<file path="config.mk">
export PLATFORM = ihp-sg13g2
export DESIGN_NAME = stopwatch_ctrl
export DESIGN_NICKNAME = d
export VERILOG_FILES = /design/src/rtl/stopwatch_pkg.sv /design/src/rtl/stopwatch_time_counter.sv /design/src/rtl/stopwatch_ctrl.sv
export SDC_FILE = /design/constraint.sdc
export NUM_CORES = 1
export LEC_CHECK = 0
export BUFFER_PORTS_ARGS = -buffer_cell sg13g2_buf_2
export CORE_MARGIN = 35
export CORE_UTILIZATION = 43
export CTS_CLUSTER_DIAMETER = 150
export DETAILED_ROUTE_END_ITERATION = 7
export GPL_TIMING_DRIVEN = 1
export PLACE_DENSITY = 0.63
export SETUP_SLACK_MARGIN = 0.15
export SLEW_MARGIN = 40
export SYNTH_ARGS = -nofsm -noshare
export SYNTH_HDL_FRONTEND = slang
export SYNTH_SLANG_ARGS = --single-unit
</file>
<file path="constraint.sdc">
create_clock -name clk -period 2 [get_ports clk]
set_input_delay 0.3 -clock clk [delete_from_list [all_inputs] [get_ports clk]]
set_output_delay 0.3 -clock clk [all_outputs]
set_load 0.02 [all_outputs]
</file>
<file path="src/rtl/stopwatch_pkg.sv">
// +----------------------------------------------------------------------------
// | Module      : stopwatch_pkg
// | Description : Shared state encodings, default limits and field widths.
// | Revision    : 1.0
// +----------------------------------------------------------------------------
`default_nettype none

package stopwatch_pkg;

  localparam int CS_W  = 7;
  localparam int SEC_W = 6;
  localparam int MIN_W = 6;

  localparam int CS_MAX_DEF  = 99;
  localparam int SEC_MAX_DEF = 59;
  localparam int MIN_MAX_DEF = 59;

  typedef logic [1:0] state_t;

  localparam state_t ST_IDLE = 2'd0;
  localparam state_t ST_RUN  = 2'd1;
  localparam state_t ST_STOP = 2'd2;
  localparam state_t ST_LAP  = 2'd3;

endpackage

`default_nettype wire

</file>
<file path="src/rtl/stopwatch_time_counter.sv">
// +----------------------------------------------------------------------------
// | Module      : stopwatch_time_counter
// | Description : Cascaded centisecond/second/minute counter with wrap pulse.
// | Revision    : 1.0
// +----------------------------------------------------------------------------
`default_nettype none

module stopwatch_time_counter
  import stopwatch_pkg::*;
#(
  parameter int CS_MAX  = CS_MAX_DEF,
  parameter int SEC_MAX = SEC_MAX_DEF,
  parameter int MIN_MAX = MIN_MAX_DEF
) (
  input  logic             clk,
  input  logic             reset,
  input  logic             clear,
  input  logic             inc,
  output logic [CS_W-1:0]  cs,
  output logic [SEC_W-1:0] sec,
  output logic [MIN_W-1:0] min,
  output logic             wrap
);

  localparam logic [CS_W-1:0]  c_cs_max  = CS_W'(CS_MAX);
  localparam logic [SEC_W-1:0] c_sec_max = SEC_W'(SEC_MAX);
  localparam logic [MIN_W-1:0] c_min_max = MIN_W'(MIN_MAX);

  logic [CS_W-1:0]  r_cs;
  logic [SEC_W-1:0] r_sec;
  logic [MIN_W-1:0] r_min;
  logic             r_wrap;

  logic w_cs_top;
  logic w_sec_top;
  logic w_min_top;

  assign w_cs_top  = (r_cs  == c_cs_max);
  assign w_sec_top = (r_sec == c_sec_max);
  assign w_min_top = (r_min == c_min_max);

  // Clear shares the reset path so it beats a coincident increment.
  always_ff @(posedge clk) begin
    if (reset || clear) begin
      r_cs   <= '0;
      r_sec  <= '0;
      r_min  <= '0;
      r_wrap <= 1'b0;
    end else begin
      r_wrap <= 1'b0;
      if (inc) begin
        if (w_cs_top) begin
          r_cs <= '0;
          if (w_sec_top) begin
            r_sec <= '0;
            if (w_min_top) begin
              r_min  <= '0;
              r_wrap <= 1'b1;
            end else begin
              r_min <= r_min + MIN_W'(1);
            end
          end else begin
            r_sec <= r_sec + SEC_W'(1);
          end
        end else begin
          r_cs <= r_cs + CS_W'(1);
        end
      end
    end
  end

  assign cs   = r_cs;
  assign sec  = r_sec;
  assign min  = r_min;
  assign wrap = r_wrap;

endmodule

`default_nettype wire

</file>
<file path="src/rtl/stopwatch_ctrl.sv">
// +----------------------------------------------------------------------------
// | Module      : stopwatch_ctrl
// | Description : Button edge detect, run/stop/lap/clear FSM, lap hold, display mux.
// | Revision    : 1.0
// +----------------------------------------------------------------------------
`default_nettype none

module stopwatch_ctrl
  import stopwatch_pkg::*;
#(
  parameter int CS_MAX  = CS_MAX_DEF,
  parameter int SEC_MAX = SEC_MAX_DEF,
  parameter int MIN_MAX = MIN_MAX_DEF
) (
  input  logic             clk,
  input  logic             reset,
  input  logic             tick,
  input  logic             btn_ss,
  input  logic             btn_lc,
  output logic [CS_W-1:0]  disp_cs,
  output logic [SEC_W-1:0] disp_sec,
  output logic [MIN_W-1:0] disp_min,
  output logic             running,
  output logic             lap_active,
  output logic             overflow,
  output logic [1:0]       state
);

  logic   r_ss_prev;
  logic   r_lc_prev;
  state_t r_state;
  state_t w_next_state;

  logic [CS_W-1:0]  r_lap_cs;
  logic [SEC_W-1:0] r_lap_sec;
  logic [MIN_W-1:0] r_lap_min;

  logic [CS_W-1:0]  w_cnt_cs;
  logic [SEC_W-1:0] w_cnt_sec;
  logic [MIN_W-1:0] w_cnt_min;
  logic             w_cnt_wrap;

  logic w_ss_edge;
  logic w_lc_edge;
  logic w_inc;
  logic w_clear;
  logic w_lap_load;

  // History resets high so a button held through reset yields no edge.
  always_ff @(posedge clk) begin
    if (reset) begin
      r_ss_prev <= 1'b1;
      r_lc_prev <= 1'b1;
    end else begin
      r_ss_prev <= btn_ss;
      r_lc_prev <= btn_lc;
    end
  end

  assign w_ss_edge  = btn_ss & ~r_ss_prev;
  assign w_lc_edge  = btn_lc & ~r_lc_prev & ~w_ss_edge;
  assign w_inc      = tick & ((r_state == ST_RUN) || (r_state == ST_LAP));
  assign w_clear    = (r_state == ST_STOP) & w_lc_edge;
  assign w_lap_load = (r_state == ST_RUN) & w_lc_edge;

  always_ff @(posedge clk) begin
    if (reset) begin
      r_state <= ST_IDLE;
    end else begin
      r_state <= w_next_state;
    end
  end

  always_comb begin
    w_next_state = r_state;
    case (r_state)
      ST_IDLE: if (w_ss_edge) w_next_state = ST_RUN;
      ST_RUN: begin
        if (w_ss_edge)      w_next_state = ST_STOP;
        else if (w_lc_edge) w_next_state = ST_LAP;
      end
      ST_LAP: begin
        if (w_ss_edge)      w_next_state = ST_STOP;
        else if (w_lc_edge) w_next_state = ST_RUN;
      end
      ST_STOP: begin
        if (w_ss_edge)      w_next_state = ST_RUN;
        else if (w_lc_edge) w_next_state = ST_IDLE;
      end
      default: w_next_state = ST_IDLE;
    endcase
  end

  // Lap capture takes the live value before this cycle's increment lands.
  always_ff @(posedge clk) begin
    if (reset) begin
      r_lap_cs  <= '0;
      r_lap_sec <= '0;
      r_lap_min <= '0;
    end else if (w_lap_load) begin
      r_lap_cs  <= w_cnt_cs;
      r_lap_sec <= w_cnt_sec;
      r_lap_min <= w_cnt_min;
    end
  end

  stopwatch_time_counter #(
    .CS_MAX  (CS_MAX),
    .SEC_MAX (SEC_MAX),
    .MIN_MAX (MIN_MAX)
  ) u_counter (
    .clk   (clk),
    .reset (reset),
    .clear (w_clear),
    .inc   (w_inc),
    .cs    (w_cnt_cs),
    .sec   (w_cnt_sec),
    .min   (w_cnt_min),
    .wrap  (w_cnt_wrap)
  );

  always_comb begin
    state      = r_state;
    running    = (r_state == ST_RUN) || (r_state == ST_LAP);
    lap_active = (r_state == ST_LAP);
    overflow   = w_cnt_wrap;
    if (r_state == ST_LAP) begin
      disp_cs  = r_lap_cs;
      disp_sec = r_lap_sec;
      disp_min = r_lap_min;
    end else begin
      disp_cs  = w_cnt_cs;
      disp_sec = w_cnt_sec;
      disp_min = w_cnt_min;
    end
  end

endmodule

`default_nettype wire

</file>
<file path="ihp-sg13g2_excerpts/config.mk">
# Some lines of ihp-sg13g2/config.mk
# The design's config.mk overrides what is set with ?=.
export DONT_USE_CELLS += \
sg13g2_lgcp_1 \
sg13g2_sighold \
sg13g2_slgcp_1 \
sg13g2_dfrbp_2
export IO_PLACER_V ?= Metal2
export IO_PLACER_H ?= Metal3
export CORE_MARGIN ?= 17.5
export PLACE_DENSITY ?= 0.65
export MIN_ROUTING_LAYER    ?= Metal2
export MAX_ROUTING_LAYER    ?= Metal5
</file>
<file path="ihp-sg13g2_excerpts/tech.lef">
# Some lines of ihp-sg13g2/lef/sg13g2_tech.lef
LAYER Metal2
  TYPE ROUTING ;
  DIRECTION VERTICAL ;
  PITCH 0.48 ;
  WIDTH 0.20 ;
END Metal2
LAYER Metal3
  TYPE ROUTING ;
  DIRECTION HORIZONTAL ;
  PITCH 0.42 ;
  WIDTH 0.20 ;
END Metal3
LAYER Metal4
  TYPE ROUTING ;
  DIRECTION VERTICAL ;
  PITCH 0.48 ;
  WIDTH 0.20 ;
END Metal4
LAYER Metal5
  TYPE ROUTING ;
  DIRECTION HORIZONTAL ;
  PITCH 0.42 ;
  WIDTH 0.20 ;
END Metal5
# Some lines of ihp-sg13g2/lef/sg13g2_stdcell.lef
SITE CoreSite
  CLASS CORE ;
  SIZE 0.48 BY 3.78 ;
END CoreSite
</file>
<file path="ihp-sg13g2_excerpts/setRC.tcl">
# Some lines of ihp-sg13g2/setRC.tcl
# Resistance in kohm and capacitance in pF, per um of wire. Final timing uses extracted values instead.
set_layer_rc -layer Metal2 -resistance 2.53519E-03 -capacitance 1.69121E-04
set_layer_rc -layer Metal3 -resistance 1.54329E-03 -capacitance 1.82832E-04
set_layer_rc -layer Metal4 -resistance 6.31424E-04 -capacitance 1.66454E-04
set_layer_rc -layer Metal5 -resistance 6.84051E-04 -capacitance 8.57431E-05
set_wire_rc -signal -resistance 2.07259E-03 -capacitance 1.73072E-04
set_wire_rc -clock -resistance 2.48603E-03 -capacitance 1.44812E-04
</file>
<file path="ihp-sg13g2_excerpts/cells.lib">
/* Excerpt of the cell library that the flow read, with its values unchanged. Cells: for some kinds
   of gate, the type with the most total area after synthesis of run 1. It also covers part of the
   worst setup path after synthesis of run 1. Delay tables are given for some arcs of that path, cut
   to the rows and columns near its slews and loads. Other cells, attributes and tables are omitted.
   */
/* ihp-sg13g2/lib/sg13g2_stdcell_typ_1p20V_25C.lib */
library (sg13g2_stdcell_typ_1p20V_25C) {
  delay_model : table_lookup;
  capacitive_load_unit (1,pf);
  leakage_power_unit : "1pW";
  time_unit : "1ns";
  voltage_unit : "1V";
  nom_temperature : 25;
  nom_voltage : 1.2;
  operating_conditions (sg13g2_stdcell_typ_1p20V_25C) {
    process : 1;
    temperature : 25;
    voltage : 1.2;
  }
  lu_table_template (TIMING_DELAY_7x7ds1) {
    variable_1 : input_net_transition;
    variable_2 : total_output_net_capacitance;
  }
  cell (sg13g2_a21oi_1) {
    area : 9.072;
    cell_leakage_power : 114.477;
    pin (Y) {
      direction : "output";
      function : "!((A1*A2)+B1)";
      timing () {
        related_pin : "A1";
        timing_sense : negative_unate;
        timing_type : combinational;
        cell_rise (TIMING_DELAY_7x7ds1) {
          index_1 ("0.0186, 0.0966, 0.174");
          index_2 ("0.001, 0.0234");
          values ( \
            "0.0469102, 0.178703", \
            "0.0726478, 0.211162", \
            "0.0867366, 0.238452" \
          );
        }
      }
    }
    pin (A1) {
      direction : "input";
      capacitance : 0.00301392;
    }
    pin (A2) {
      direction : "input";
      capacitance : 0.00304949;
    }
    pin (B1) {
      direction : "input";
      capacitance : 0.00287829;
    }
  }
  cell (sg13g2_and4_1) {
    area : 14.5152;
    pin (X) {
      direction : "output";
      function : "(A*B*C*D)";
      timing () {
        related_pin : "B";
        timing_sense : positive_unate;
        timing_type : combinational;
        cell_rise (TIMING_DELAY_7x7ds1) {
          index_1 ("0.0966, 0.174, 0.3294");
          index_2 ("0.001, 0.0234");
          values ( \
            "0.157046, 0.240545", \
            "0.18056, 0.26552", \
            "0.217087, 0.304998" \
          );
        }
      }
    }
    pin (A) {
      direction : "input";
      capacitance : 0.00236977;
    }
    pin (B) {
      direction : "input";
      capacitance : 0.00249579;
    }
    pin (C) {
      direction : "input";
      capacitance : 0.00249119;
    }
    pin (D) {
      direction : "input";
      capacitance : 0.00249915;
    }
  }
  cell (sg13g2_buf_16) {
    area : 45.36;
    pin (X) {
      direction : "output";
      function : "A";
      timing () {
        related_pin : "A";
        timing_sense : positive_unate;
        timing_type : combinational;
        cell_rise (TIMING_DELAY_7x7ds1) {
          index_1 ("0.0966, 0.174");
          index_2 ("0.001, 0.3744");
          values ( \
            "0.09361, 0.168776", \
            "0.118026, 0.195208" \
          );
        }
      }
    }
    pin (A) {
      direction : "input";
      capacitance : 0.0170499;
    }
  }
  cell (sg13g2_dfrbpq_1) {
    area : 48.9888;
    cell_leakage_power : 510.516;
    pin (Q) {
      direction : "output";
      function : "IQ";
    }
    pin (CLK) {
      direction : "input";
      capacitance : 0.00276968;
    }
    pin (D) {
      direction : "input";
      capacitance : 0.00141962;
    }
    pin (RESET_B) {
      direction : "input";
      capacitance : 0.00508666;
    }
    ff (IQ,IQN) {
      clear : "RESET_B'";
      clocked_on : "CLK";
      next_state : "D";
    }
  }
  cell (sg13g2_mux2_1) {
    area : 18.144;
    cell_leakage_power : 246.339;
    pin (X) {
      direction : "output";
      function : "(!S*A0)+(S*A1)";
    }
    pin (A0) {
      direction : "input";
      capacitance : 0.00278055;
    }
    pin (A1) {
      direction : "input";
      capacitance : 0.00288461;
    }
    pin (S) {
      direction : "input";
      capacitance : 0.00505031;
    }
  }
  cell (sg13g2_nand2_1) {
    area : 7.2576;
    cell_leakage_power : 81.2456;
    pin (Y) {
      direction : "output";
      function : "!(A*B)";
    }
    pin (A) {
      direction : "input";
      capacitance : 0.00288593;
    }
    pin (B) {
      direction : "input";
      capacitance : 0.00297812;
    }
  }
  cell (sg13g2_nand4_1) {
    area : 10.8864;
    pin (Y) {
      direction : "output";
      function : "!(A*B*C*D)";
      timing () {
        related_pin : "D";
        timing_sense : negative_unate;
        timing_type : combinational;
        cell_fall (TIMING_DELAY_7x7ds1) {
          index_1 ("0.0186, 0.0966, 0.174");
          index_2 ("0.001, 0.0234, 0.039");
          values ( \
            "0.0829563, 0.26089, 0.383439", \
            "0.108794, 0.289985, 0.412895", \
            "0.1265, 0.313436, 0.436884" \
          );
        }
      }
    }
    pin (A) {
      direction : "input";
      capacitance : 0.00287103;
    }
    pin (B) {
      direction : "input";
      capacitance : 0.00301034;
    }
    pin (C) {
      direction : "input";
      capacitance : 0.00302907;
    }
    pin (D) {
      direction : "input";
      capacitance : 0.00299934;
    }
  }
  cell (sg13g2_nor4_2) {
    area : 21.7728;
    pin (Y) {
      direction : "output";
      function : "!(A+B+C+D)";
      timing () {
        related_pin : "B";
        timing_sense : negative_unate;
        timing_type : combinational;
        cell_rise (TIMING_DELAY_7x7ds1) {
          index_1 ("0.0966, 0.174, 0.3294, 0.6408");
          index_2 ("0.001, 0.0468, 0.078");
          values ( \
            "0.131772, 0.407908, 0.592791", \
            "0.148284, 0.429142, 0.614416", \
            "0.171035, 0.469407, 0.655678", \
            "0.198486, 0.541047, 0.735455" \
          );
        }
      }
    }
    pin (A) {
      direction : "input";
      capacitance : 0.00575888;
    }
    pin (B) {
      direction : "input";
      capacitance : 0.00571716;
    }
    pin (C) {
      direction : "input";
      capacitance : 0.00567206;
    }
    pin (D) {
      direction : "input";
      capacitance : 0.00553397;
    }
  }
  cell (sg13g2_xor2_1) {
    area : 14.5152;
    cell_leakage_power : 184.817;
    pin (X) {
      direction : "output";
      function : "(A^B)";
    }
    pin (A) {
      direction : "input";
      capacitance : 0.00574527;
    }
    pin (B) {
      direction : "input";
      capacitance : 0.00513561;
    }
  }
}
</file>
* Cells and area after synthesis of run 1, for the excerpt's cell types
** Instances and area
- dfrbpq_1 :: number 43, area of all instances 2106.5 um^2
- nand2_1 :: number 52, area of all instances 377.4 um^2
- mux2_1 :: number 20, area of all instances 362.9 um^2
- a21oi_1 :: number 28, area of all instances 254.0 um^2
- xor2_1 :: number 9, area of all instances 130.6 um^2
- and4_1 :: number 4, area of all instances 58.1 um^2
- nand4_1 :: number 5, area of all instances 54.4 um^2
- buf_16 :: number 1, area of all instances 45.4 um^2
- nor4_2 :: number 2, area of all instances 43.5 um^2
- types not in the excerpt (18) :: number 72, area of all instances 625.9 um^2
- all cells :: number 236, area of all instances 4058.8 um^2

* Worst setup path after synthesis of run 1, arc by arc
No wires, ideal clock.
** Start of the path
- Path kind :: reg-to-reg
- Clock arrival at the launching flip-flop :: 0.0000 ns
** Arcs
- dfrbpq_1 :: arc CLK->Q, transitions rise->rise, input slew 0.0000 ns, output load 0.0396 pF, arc delay 0.2575 ns
- buf_16 :: arc A->X, transitions rise->rise, input slew 0.1681 ns, output load 0.0320 pF, arc delay 0.1226 ns
- nand4_1 :: arc C->Y, transitions rise->fall, input slew 0.0291 ns, output load 0.0176 pF, arc delay 0.2149 ns
- nor4_2 :: arc B->Y, transitions fall->rise, input slew 0.2267 ns, output load 0.0227 pF, arc delay 0.2920 ns
- and4_1 :: arc B->X, transitions rise->rise, input slew 0.2580 ns, output load 0.0091 pF, arc delay 0.2315 ns
- nand4_1 :: arc D->Y, transitions rise->fall, input slew 0.0660 ns, output load 0.0030 pF, arc delay 0.1151 ns
- a21oi_1 :: arc A1->Y, transitions fall->rise, input slew 0.0837 ns, output load 0.0014 pF, arc delay 0.0709 ns
** At the end point
- Arrival :: 1.3044 ns
- Required time :: 1.8738 ns
- Slack :: 0.5693 ns

==> key figures, run 1 <==
Yosys
  – Combinational family with the most area after synthesis: simple AND/OR/NAND/NOR gates
  – Largest cells by area after synthesis: dfrbpq_1 52%, nand2_1 9.3%, mux2_1 8.9%
  – Synth top area share: 0.519
  – Post-synth top area cell: dfrbpq_1
  – Synthesized instance count: 236
  – Compound-gate portion of the synthesized area: 0.0872
  – XOR/XNOR Fraction of Synth Area: 0.0393
  – Multiplexer area fraction after synthesis: 0.0894
  – Mapped cell area: 4060 sq um
  – Simple-gate area share of the yosys netlist: 0.219
  – Sequential share of the synthesized area: 0.519
  – Syn Area/Cell: 17.2 sq um
  – Distinct cells, synth: 27
  – Seq cells post-synth: 43
  – Synth warn: 1

Global routing
  – Vias in the first global route: about 1700
  – All-Layer GR Usage: 0.0343
  – Initial antenna violation count: 0
  – Grt ovf: 0
  – Pin count of the biggest net entering global routing: 9
  – First-pass GRT wire length: 10800 um

Routing
  – Vias/cell: between 5 and 6
  – Metal3 WL: 3430 um
  – Vias: 1738
  – Final wirelength: 7080 um
  – Drt wl/cell: between 20 and 25 um
  – Drt drc: 0
  – Metal2 WL: 3590 um
  – Drt pass-1 iters: 4
  – DRT antenna net count: 0
  – DRT iter0 DRCs: between 80 and 90
  – Metal4 WL: 56 um

Clock network
  – Clock tree root driver cell: buf_4
  – Inserted Clock Buffers: 9
  – Clock-pin slew on the worst setup and hold paths: 0.04 ns
  – Max clock buf depth: 2
  – Skew-Pair Late Insertion Delay: ~0.23 ns
  – CTS H-tree lvls: 3
  – Post-CTS Resized: 0
  – Setup Buffers After CTS: 0
  – CTS tree: done
  – Sink Count: 43
  – Post-CTS Hold Buffers: 0

Power
  – Sw frac: 0.145
  – PD cells: around 330 nW/um^2
  – LEAKAGE: roughly 0.27 uW
  – Sequential power share: 0.740
  – Internal power: 1350 uW
  – Comb pwr share: 0.025
  – Overall power: 1570 uW
  – Maximum VDD drop: ~4.6 mV
  – Switching power of the nets: 228 uW
  – Clock share of power: 0.235

Place
  – RePlAce Congestion: 0.508
  – PortBufs: 28
  – Pre-CTS WS: 0.436 ns
  – Dpl hpwl: 5410 um
  – Placed cell areas: around 4600 sq um

STA
  – Fmax: 648 MHz
  – Final setup margin: 0.456 ns
  – Hold Fails Final Rpt: 0
  – Final min period: about 1.5 ns
  – Max-fanout violation count: 0
  – Final Skew: 0.00623 ns
  – RSZ-0062 raised after global routing: no
  – Setup TNS: 0 ns
  – Crit share post-route: 0.772
  – Fin. max-slew vios: 0
  – Setup-failing EPs final: 0
  – Rel. slew slack: 0.853
  – Tightest Pin Transition: 0.368 ns

Cells and area
  – Ant. Diodes: 0
  – Area grow syn2layout: 16.6%
  – Share of layout cells above drive strength 1: 0.125
  – Finished Cell Area: between 4000 and 5000 sq um
  – Final #Nets: 322

Critical path
  – Critical path required time: 1.70 ns
  – Cell Chain, Critical Path: nand2_1, buf_1, mux2_1, buf_2
  – CP Launch Type: register
  – CP Max Fanout: 8
  – Setup Crit Path Kind: register to primary output
  – Critical path arrival: 1.24 ns
  – CP max-delay cell: nand2_1
  – Slowest stage delay, CP: 0.28 ns
  – Worst setup EP type: primary output

Die
  – Die Area: around 28000 sq um
  – Core box area: ~8800 sq um
  – Die Y: 167 um
  – FP Rows: 24
  – Num ports: 29
  – Initial Util: 0.461
  – Die X: between 150 and 200 um
  – TAP cells: 0

Worst hold path
  – Hold WC Path Type: input port to register

Run
  – Max-cap violations: 0

Run status
  – Status: complete, no violations
## flip-flops by register name (all words and copies together), names as in the netlist
signal and cells:
r_lap_cs 7, u_counter.wrap 1, r_ss_prev 1, r_lap_min 6
u_counter.sec 6, r_lap_sec 6, u_counter.cs 7, r_lc_prev 1
state 2, u_counter.min 6
## cell usage in the layout, fill, tap and decap left out, types with 9 or more instances in the layout
master    Yosys  routed
a21oi_1      28      28
buf_1        12      13
buf_2         0      29
buf_4         1       9
dfrbpq_1     43      43
inv_1         6      11
mux2_1       20      20
nand2_1      52      52
nor2_1       17      17
tiehi         1      43
xor2_1        9       9
## metal layers
layer | up-vias | global-route usage | share of wire
Metal1 | 954 | - | -
Metal2 | 765 | 0.0779 | 0.51
Metal3 | 19 | 0.0608 | 0.48
Metal4 | 0 | 0 | 0.0079
Metal5 | - | 0 | 0
## power groups by stage
stage / Combinational, uW / Clock [uW] / Sequential [uW]
4_1_cts: 38.8 / 390 / 1160
6_report: 39.2 / 370 / 1160
2_1_floorplan: 29.7 / 0 / 1180
3_3_place_gp: 38.5 / 0 / 1180
3_5_place_dp: 38.7 / 0 / 1180
5_1_grt: 44.6 / 423 / 1160
## path summary, 6_finish.rpt
kind	start	endpoint	slack [ns]	depth (start not counted)
min reg2reg	r_lap_cs[6]	r_lap_cs[6]	0.30	2
max	state[0]	disp_min[2]	0.46	4
min	btn_lc	r_lc_prev	0.24	2
max reg2reg	u_counter.cs[1]	u_counter.min[5]	0.56	5
## final cells by class
cell class / count / area (sq um)
clock buffers: 9 / 131
clock inverters: 5 / 27.2
fillers: 520 / 4060
inverters: 6 / 32.7
multi-input cells: 172 / 1770
flip-flops and latches: 43 / 2110
tie cells: 43 / 312
repair buffers: 42 / 357
## worst max-delay path, delay by kind of cell (launching register included)
family / cells / cell delay, ns
buffers and inverters: 2 / 0.34
flip-flops: 1 / 0.23
multiplexers: 1 / 0.17
AND/OR/NAND/NOR: 1 / 0.28
## kinds of logic after synthesis
logic type,count (synthesis)
AO/OA/AOI/OAI,38
multiplexers,20
buffers and inverters,20
AND/OR/NAND/NOR,103
other,1
flip-flops,43
XOR/XNOR,11
## synthesized netlist by cell type
library cell and count:
xnor2_1 2, nand3_1 4, or3_1 1, a22oi_1 1, mux2_1 20, nor4_1 1, buf_1 12, inv_1 6
nand2b_1 2, xor2_1 9, and2_1 4, nand4_1 5, nor3_1 3, nor2_1 17, o21ai_1 7, buf_16 1
dfrbpq_1 43, buf_4 1, nor4_2 2, or2_1 3, and4_1 4, tiehi 1, a21oi_1 28, a21o_1 2
nand2_1 52, nand3b_1 3, and3_1 2
## per-stage QoR
step                utilization  std cells  hold slack (ns)
floorplan                     -        278            0.271
CTS                       0.538        320            0.231
finish                    0.538        320            0.244
global route              0.538        320            0.219
detailed placement        0.520        306            0.294
global placement          0.520        306            0.285
(Power assumes the default switching activity.)
==> run 2, diff against run 1 <==
--- a/config.mk
+++ b/config.mk
@@ -5,13 +5,14 @@
 export SDC_FILE = /design/constraint.sdc
 export NUM_CORES = 1
 export LEC_CHECK = 0
+export ABC_AREA = 1
 export BUFFER_PORTS_ARGS = -buffer_cell sg13g2_buf_2
 export CORE_MARGIN = 35
 export CORE_UTILIZATION = 43
 export CTS_CLUSTER_DIAMETER = 150
 export DETAILED_ROUTE_END_ITERATION = 7
 export GPL_TIMING_DRIVEN = 1
-export PLACE_DENSITY = 0.63
+export PLACE_DENSITY = 0.66
 export SETUP_SLACK_MARGIN = 0.15
 export SLEW_MARGIN = 40
 export SYNTH_ARGS = -nofsm -noshare
==> constraint.sdc (replaced) <==
create_clock -name clk -period 1.4 [get_ports clk]
set_input_delay 0.21 -clock clk [delete_from_list [all_inputs] [get_ports clk]]
set_output_delay 0.21 -clock clk [all_outputs]
set_load 0.02 [all_outputs]
==> run 2 against run 1 <==
Effect of this change:
- total power grew 44%
- critical path depth grew 1
- design area is 4.3% higher
- largest cell class unchanged
- setup slack got worse by 0.20 ns
- non-clock buffer count is 15 higher
- critical path type unchanged
- clock-buffer cell count is the same
- core utilization about the same
- critical endpoint is now disp_min[4]
- global-route usage up 0.11 points
- clock skew decreased by 0.0012 ns
==> key figures, run 2 <==
Run status
  – Status: complete, no violations

Routing
  – Drt pass-1 iters: 4
  – Vias/cell: ~5.0
  – Drt drc: 0
  – DRT iter0 DRCs: 107
  – DRT antenna net count: 0
  – Drt wl/cell: about 18 um
  – Metal4 WL: 92 um
  – Metal2 WL: 3650 um
  – Final wirelength: 7120 um
  – Vias: 1937
  – Metal3 WL: 3380 um

Yosys
  – Synth top area share: 0.517
  – Synthesized instance count: 286
  – Simple-gate area share of the yosys netlist: 0.225
  – XOR/XNOR Fraction of Synth Area: 0.00712
  – Sequential share of the synthesized area: 0.517
  – Most frequent cell after synthesis: nand2_1
  – Compound-gate portion of the synthesized area: 0.167
  – Syn Area/Cell: ~14 sq um
  – Most common flop cell mapped by yosys: dfrbpq_1
  – Mapped cell area: 4080 sq um
  – Synth warn: 1
  – Post-synth top cells: 48 x nand2_1, 44 x o21ai_1, 43 x dfrbpq_1, 38 x inv_1, 28 x a21oi_1
  – Post-synth top area cell: dfrbpq_1
  – Distinct cells, synth: 24
  – Combinational family with the most area after synthesis: simple AND/OR/NAND/NOR gates
  – Multiplexer area fraction after synthesis: 0
  – Largest cells by area after synthesis: dfrbpq_1 52%, o21ai_1 9.8%, nand2_1 8.5%
  – Seq cells post-synth: 43

Clock network
  – Clock tree root driver cell: buf_4
  – Inserted Clock Buffers: 9
  – Sink Count: 43
  – Max clock buf depth: 2
  – Skew-Pair Late Insertion Delay: around 0.22 ns
  – Clock-pin slew on the worst setup and hold paths: 0.05 ns
  – CTS tree: done
  – CTS H-tree lvls: 3

Cells and area
  – Final #Nets: 388
  – Commonest non-fill, non-tap cell in the layout: nand2_1
  – Commonest non-fill, non-tap cells in the layout: 46 x nand2_1, 44 x o21ai_1, 43 x inv_1, 43 x tiehi, 41 x dfrbpq_1
  – Post-route insts no fill: just under 400
  – Ant. Diodes: 0
  – Area grow syn2layout: 21.0%
  – # fillers: 546
  – Share of layout cells above drive strength 1: 0.150
  – Final Util: 0.538

Die
  – Die Area: 28000 sq um
  – Initial Util: 0.445
  – Num ports: 29
  – Core box area: 9160 sq um
  – TAP cells: 0
  – Die Y: ~170 um
  – FP Rows: 25
  – Die X: 167 um

Place
  – Pre-CTS WS: 0.207 ns
  – Placed Instances: between 300 and 400
  – Dpl hpwl: 5650 um
  – RePlAce Congestion: 0.493
  – PortBufs: 28

Critical path
  – CP Launch Type: register
  – Setup Crit Path Kind: register to primary output
  – Worst path most repeated cell: buf_2
  – CP delay by family, top: buffers and inverters
  – Slowest stage delay, CP: 0.20 ns
  – Cell Chain, Critical Path: nand2_2, buf_8, buf_2, o21ai_1, buf_2
  – CP max-delay cell: dfrbpq_2
  – CP Max Fanout: 8
  – Critical path required time: around 1.2 ns
  – Crit path buf inv count: 3
  – Worst setup EP type: primary output
  – Critical path arrival: between 0.9 and 1 ns

STA
  – Crit share post-route: 0.821
  – Rel. slew slack: 0.914
  – Final min period: 1.15 ns
  – Max-fanout violation count: 0
  – Final Skew: 0.00508 ns
  – Fmax: 870 MHz
  – Hold Fails Final Rpt: 0
  – Setup-failing EPs final: 0
  – Final setup margin: 0.251 ns
  – RSZ-0062 raised after global routing: no
  – Fin. max-slew vios: 0
  – Setup TNS: 0 ns
  – Tightest Pin Transition: 0.215 ns

Worst hold path
  – Hold WC Path Type: input port to register

Global routing
  – Pin count of the biggest net entering global routing: 9
  – First-pass GRT wire length: 11600 um
  – Vias in the first global route: between 2000 and 2500
  – Grt ovf: 0
  – All-Layer GR Usage: 0.0355
  – Initial antenna violation count: 0

Power
  – Sequential power share: 0.736
  – PD cells: 460 nW/um^2
  – Clock share of power: 0.232
  – Internal power: approximately 1900 uW
  – Comb pwr share: 0.032
  – Maximum VDD drop: ~5.1 mV
  – Switching power of the nets: 333 uW
  – LEAKAGE: between 0.2 and 0.3 uW
  – Sw frac: 0.147

Run
  – Max-cap violations: 0
## run 2: metrics by stage
| stage | hold WS [ns] | power [uW] | cell area [sq um] |
|---|---|---|---|
| after floorplan | 0.266 | 1740 | 4380 |
| after global placement | 0.282 | 1760 | 4680 |
| after detailed placement | 0.284 | 1760 | 4680 |
| after CTS | 0.121 | 2290 | 4850 |
| after global routing | 0.112 | 2350 | 4930 |
| final | 0.129 | 2270 | 4930 |
## run 2: worst paths after layout
check	start	to	slack, ns	depth (start not counted)
max	state[1]	disp_min[4]	0.25	5
min	reset	state[1]	0.13	2
max reg2reg	state[0]	u_counter.wrap	0.25	8
min reg2reg	r_lap_cs[5]	r_lap_cs[5]	0.30	2
## run 2: timing repair
action	in CTS	in global routing
endpoints found under the setup margin	4	27
gates resized for setup	2	6
setup buffers	0	9
hold buffers	0	0
pin swaps	0	1
## run 2: power by group through the flow
stage	Clock [uW]	Combinational, uW	Sequential, uW
2_1_floorplan	0	51.3	1690
3_3_place_gp	0	69.5	1690
3_5_place_dp	0	69.5	1690
4_1_cts	546	69.6	1670
5_1_grt	594	84.3	1670
6_report	527	72.0	1670
## run 2: worst reg2reg max path: stages (launching register included)
cell	delay, ns
dfrbpq_2	0.20
buf_1	0.09
nand2_2	0.07
nor2_2	0.09
nand2_2	0.07
nor2b_2	0.14
nand2_2	0.14
buf_1	0.11
nor4_1	0.10
## run 2: layout make-up
cell class              count  area, sq um  share of cell area
flip-flops and latches     43         2110               0.428
clock inverters             5         27.2             0.00552
multi-input cells         189         1630               0.331
clock buffers               9          131              0.0265
tie cells                  43          312              0.0633
inverters                  40          221              0.0449
repair buffers             57          497               0.101
## run 2: logic make-up after synthesis
family | Yosys count
AO/OA/AOI/OAI | 74
flip-flops | 43
XOR/XNOR | 2
other | 1
buffers and inverters | 53
AND/OR/NAND/NOR | 113
## run 2: layer usage
| layer | vias up | GRT usage | part of all wire |
|---|---|---|---|
| Metal4 | 0 | 0 | 0.013 |
| Metal2 | 815 | 0.0814 | 0.51 |
| Metal3 | 15 | 0.0621 | 0.47 |
| Metal1 | 1107 | - | - |
| Metal5 | - | 0 | 0 |
==> run 3, diff against run 2 <==
==> constraint.sdc (replaced) <==
create_clock -name clk -period 1 [get_ports clk]
set_input_delay 0.15 -clock clk [delete_from_list [all_inputs] [get_ports clk]]
set_output_delay 0.15 -clock clk [all_outputs]
set_load 0.02 [all_outputs]
==> run 3 against run 2 <==
Effect of this change:
- largest cell class unchanged
- sequential power grew 40%
- sequential share of layout area shrank 5.6 points
- the run now ends with setup timing unresolved
- routed wire length grew 15%
- die area is the same
- setup slack lost 0.35 ns
- critical path depth grew 1
- non-clock buffer count grew 48
- highest routed layer unchanged
- global-route usage grew 0.32 points
- final cell count grew 13%
- critical path type unchanged
==> key figures, run 3 (synthesized netlist as in run 2, its figures left out) <==
Run status
  – Status: finished, violations left
  – Failing checks: setup timing

Global routing
  – All-Layer GR Usage: 0.0387
  – Initial antenna violation count: 0
  – Vias in the first global route: 2091
  – Grt ovf: 0
  – First-pass GRT wire length: 12500 um
  – Pin count of the biggest net entering global routing: 9

Critical path
  – CP Launch Type: register
  – R2R Path End: u_counter.sec[3]
  – Critical path arrival: 0.95 ns
  – Setup Crit Path Kind: register to primary output
  – Worst setup EP type: primary output
  – Critical path required time: 0.85 ns
  – Flop-to-flop setup slack: -0.07 ns
  – Worst r2r src: state[0]
  – R2R depth: 10
  – CP Max Fanout: 7

Cells and area
  – Commonest non-fill, non-tap cells in the layout: 57 x buf_1, 45 x nand2_1, 44 x o21ai_1
  – Post-route insts no fill: 436
  – Share of layout cells above drive strength 1: 0.206
  – Commonest non-fill, non-tap cell in the layout: buf_1
  – Ant. Diodes: 0
  – Final #Nets: about 440
  – Area grow syn2layout: 39.4%

Routing
  – Drt drc: 0
  – Metal2 WL: 4680 um
  – Metal4 WL: 148 um
  – DRT antenna net count: 0
  – Drt pass-1 iters: 4
  – Metal3 WL: 3350 um
  – Vias/cell: around 5
  – Drt wl/cell: 18.8 um
  – DRT iter0 DRCs: 83
  – Vias: 2195
  – Final wirelength: 8180 um

Place
  – Placed Instances: 399
  – Pre-CTS WS: 0.00771 ns
  – PortBufs: 28
  – Dpl hpwl: 6290 um
  – RePlAce Congestion: slightly below 0.5

Die
  – Num ports: 29
  – Die Y: 167 um
  – Core box area: between 9000 and 10000 sq um
  – Die X: 167 um
  – TAP cells: 0
  – Die Area: 28000 sq um
  – Initial Util: 0.445
  – FP Rows: 25

Clock network
  – Post-CTS Hold Buffers: 0
  – Inserted Clock Buffers: 9
  – CTS tree: done
  – Skew-Pair Late Insertion Delay: 0.23 ns
  – CTS H-tree lvls: 3
  – Sink Count: 43
  – Clock-pin slew on the worst setup and hold paths: 0.05 ns
  – Max clock buf depth: 2
  – Clock tree root driver cell: buf_4

STA
  – Final min period: between 1 and 1.5 ns
  – Hold Fails Final Rpt: 0
  – Rel. slew slack: 0.918
  – RSZ-0062 raised after global routing: yes
  – Final Skew: 0.00731 ns
  – Max-fanout violation count: 0
  – Crit share post-route: 1.10
  – Final setup margin: -0.0988 ns
  – Fin. max-slew vios: 0
  – Tightest Pin Transition: 0.205 ns
  – Fmax: 910 MHz
  – Setup-failing EPs final: 35

Worst hold path
  – Hold_sp: reset
  – Hold Path Stages: 2
  – Hold Path End: state[1]
  – Hold WC Path Type: input port to register

Run
  – Max-cap violations: 0

Power
  – LEAKAGE: about 0.25 uW
  – PD cells: 570 nW/um^2
  – Maximum VDD drop: just over 6 mV
## run 3: report_power, final
group	switching [uW]	internal, uW
clock	400	368
combinational	82.0	52.2
sequential	3.66	2340
total	485	2760
## run 3: layout make-up
cell class	count	area (sq um)
timing repair buffer	105	1150
multi-input combinational	189	1710
clock inverter	5	27.2
sequential	43	2110
inverter	40	236
clock buffer	11	145
tie	43	312
fill	505	3480
## run 3: stage by stage
| step | area (sq um) | utilization | setup TNS [ns] | power (uW) | hold WS (ns) |
|---|---|---|---|---|---|
| 6_report | 5680 | 0.620 | -1.83 | 3240 | 0.0553 |
| 5_1_grt | 5680 | 0.620 | -5.01 | 3350 | 0.0292 |
| 4_1_cts | 5530 | 0.603 | -2.12 | 3260 | 0.0423 |
| 3_5_place_dp | 5020 | 0.548 | 0 | 2480 | 0.284 |
| 3_3_place_gp | 5010 | 0.547 | 0 | 2480 | 0.281 |
| 2_1_floorplan | 4470 | - | -0.149 | 2450 | 0.206 |
## run 3: critical path, cell delays in order, from the launching register on
cell	delay [ns]
dfrbpq_2	0.20
nand2_2	0.06
buf_8	0.09
buf_1	0.08
buf_8	0.08
o21ai_1	0.09
buf_2	0.12
## run 3: worst max-delay path by stage
| stage | depth (start not counted) | to | startpoint |
|---|---|---|---|
| floorplan | 9 | u_counter.min[5] | state[0] |
| global placement | 8 | r_lap_cs[1] | btn_lc |
| detailed placement | 9 | u_counter.sec[2] | u_counter.cs[3] |
| CTS | 6 | disp_cs[2] | state[0] |
| global route | 6 | disp_sec[0] | state[1] |
| finish | 6 | disp_sec[0] | state[0] |
## run 3: metal layers
layer,up-vias,global-route usage,part of all wire
Metal1,1215,-,-
Metal4,0,0,0.018
Metal3,41,0.0564,0.41
Metal5,-,0,0
Metal2,939,0.103,0.57
## run 3: repair_timing
item | CTS | global route
pin swaps | 8 | 7
endpoints found under the setup margin | 56 | 62
resized for setup | 29 | 16
setup buffers | 9 | 12
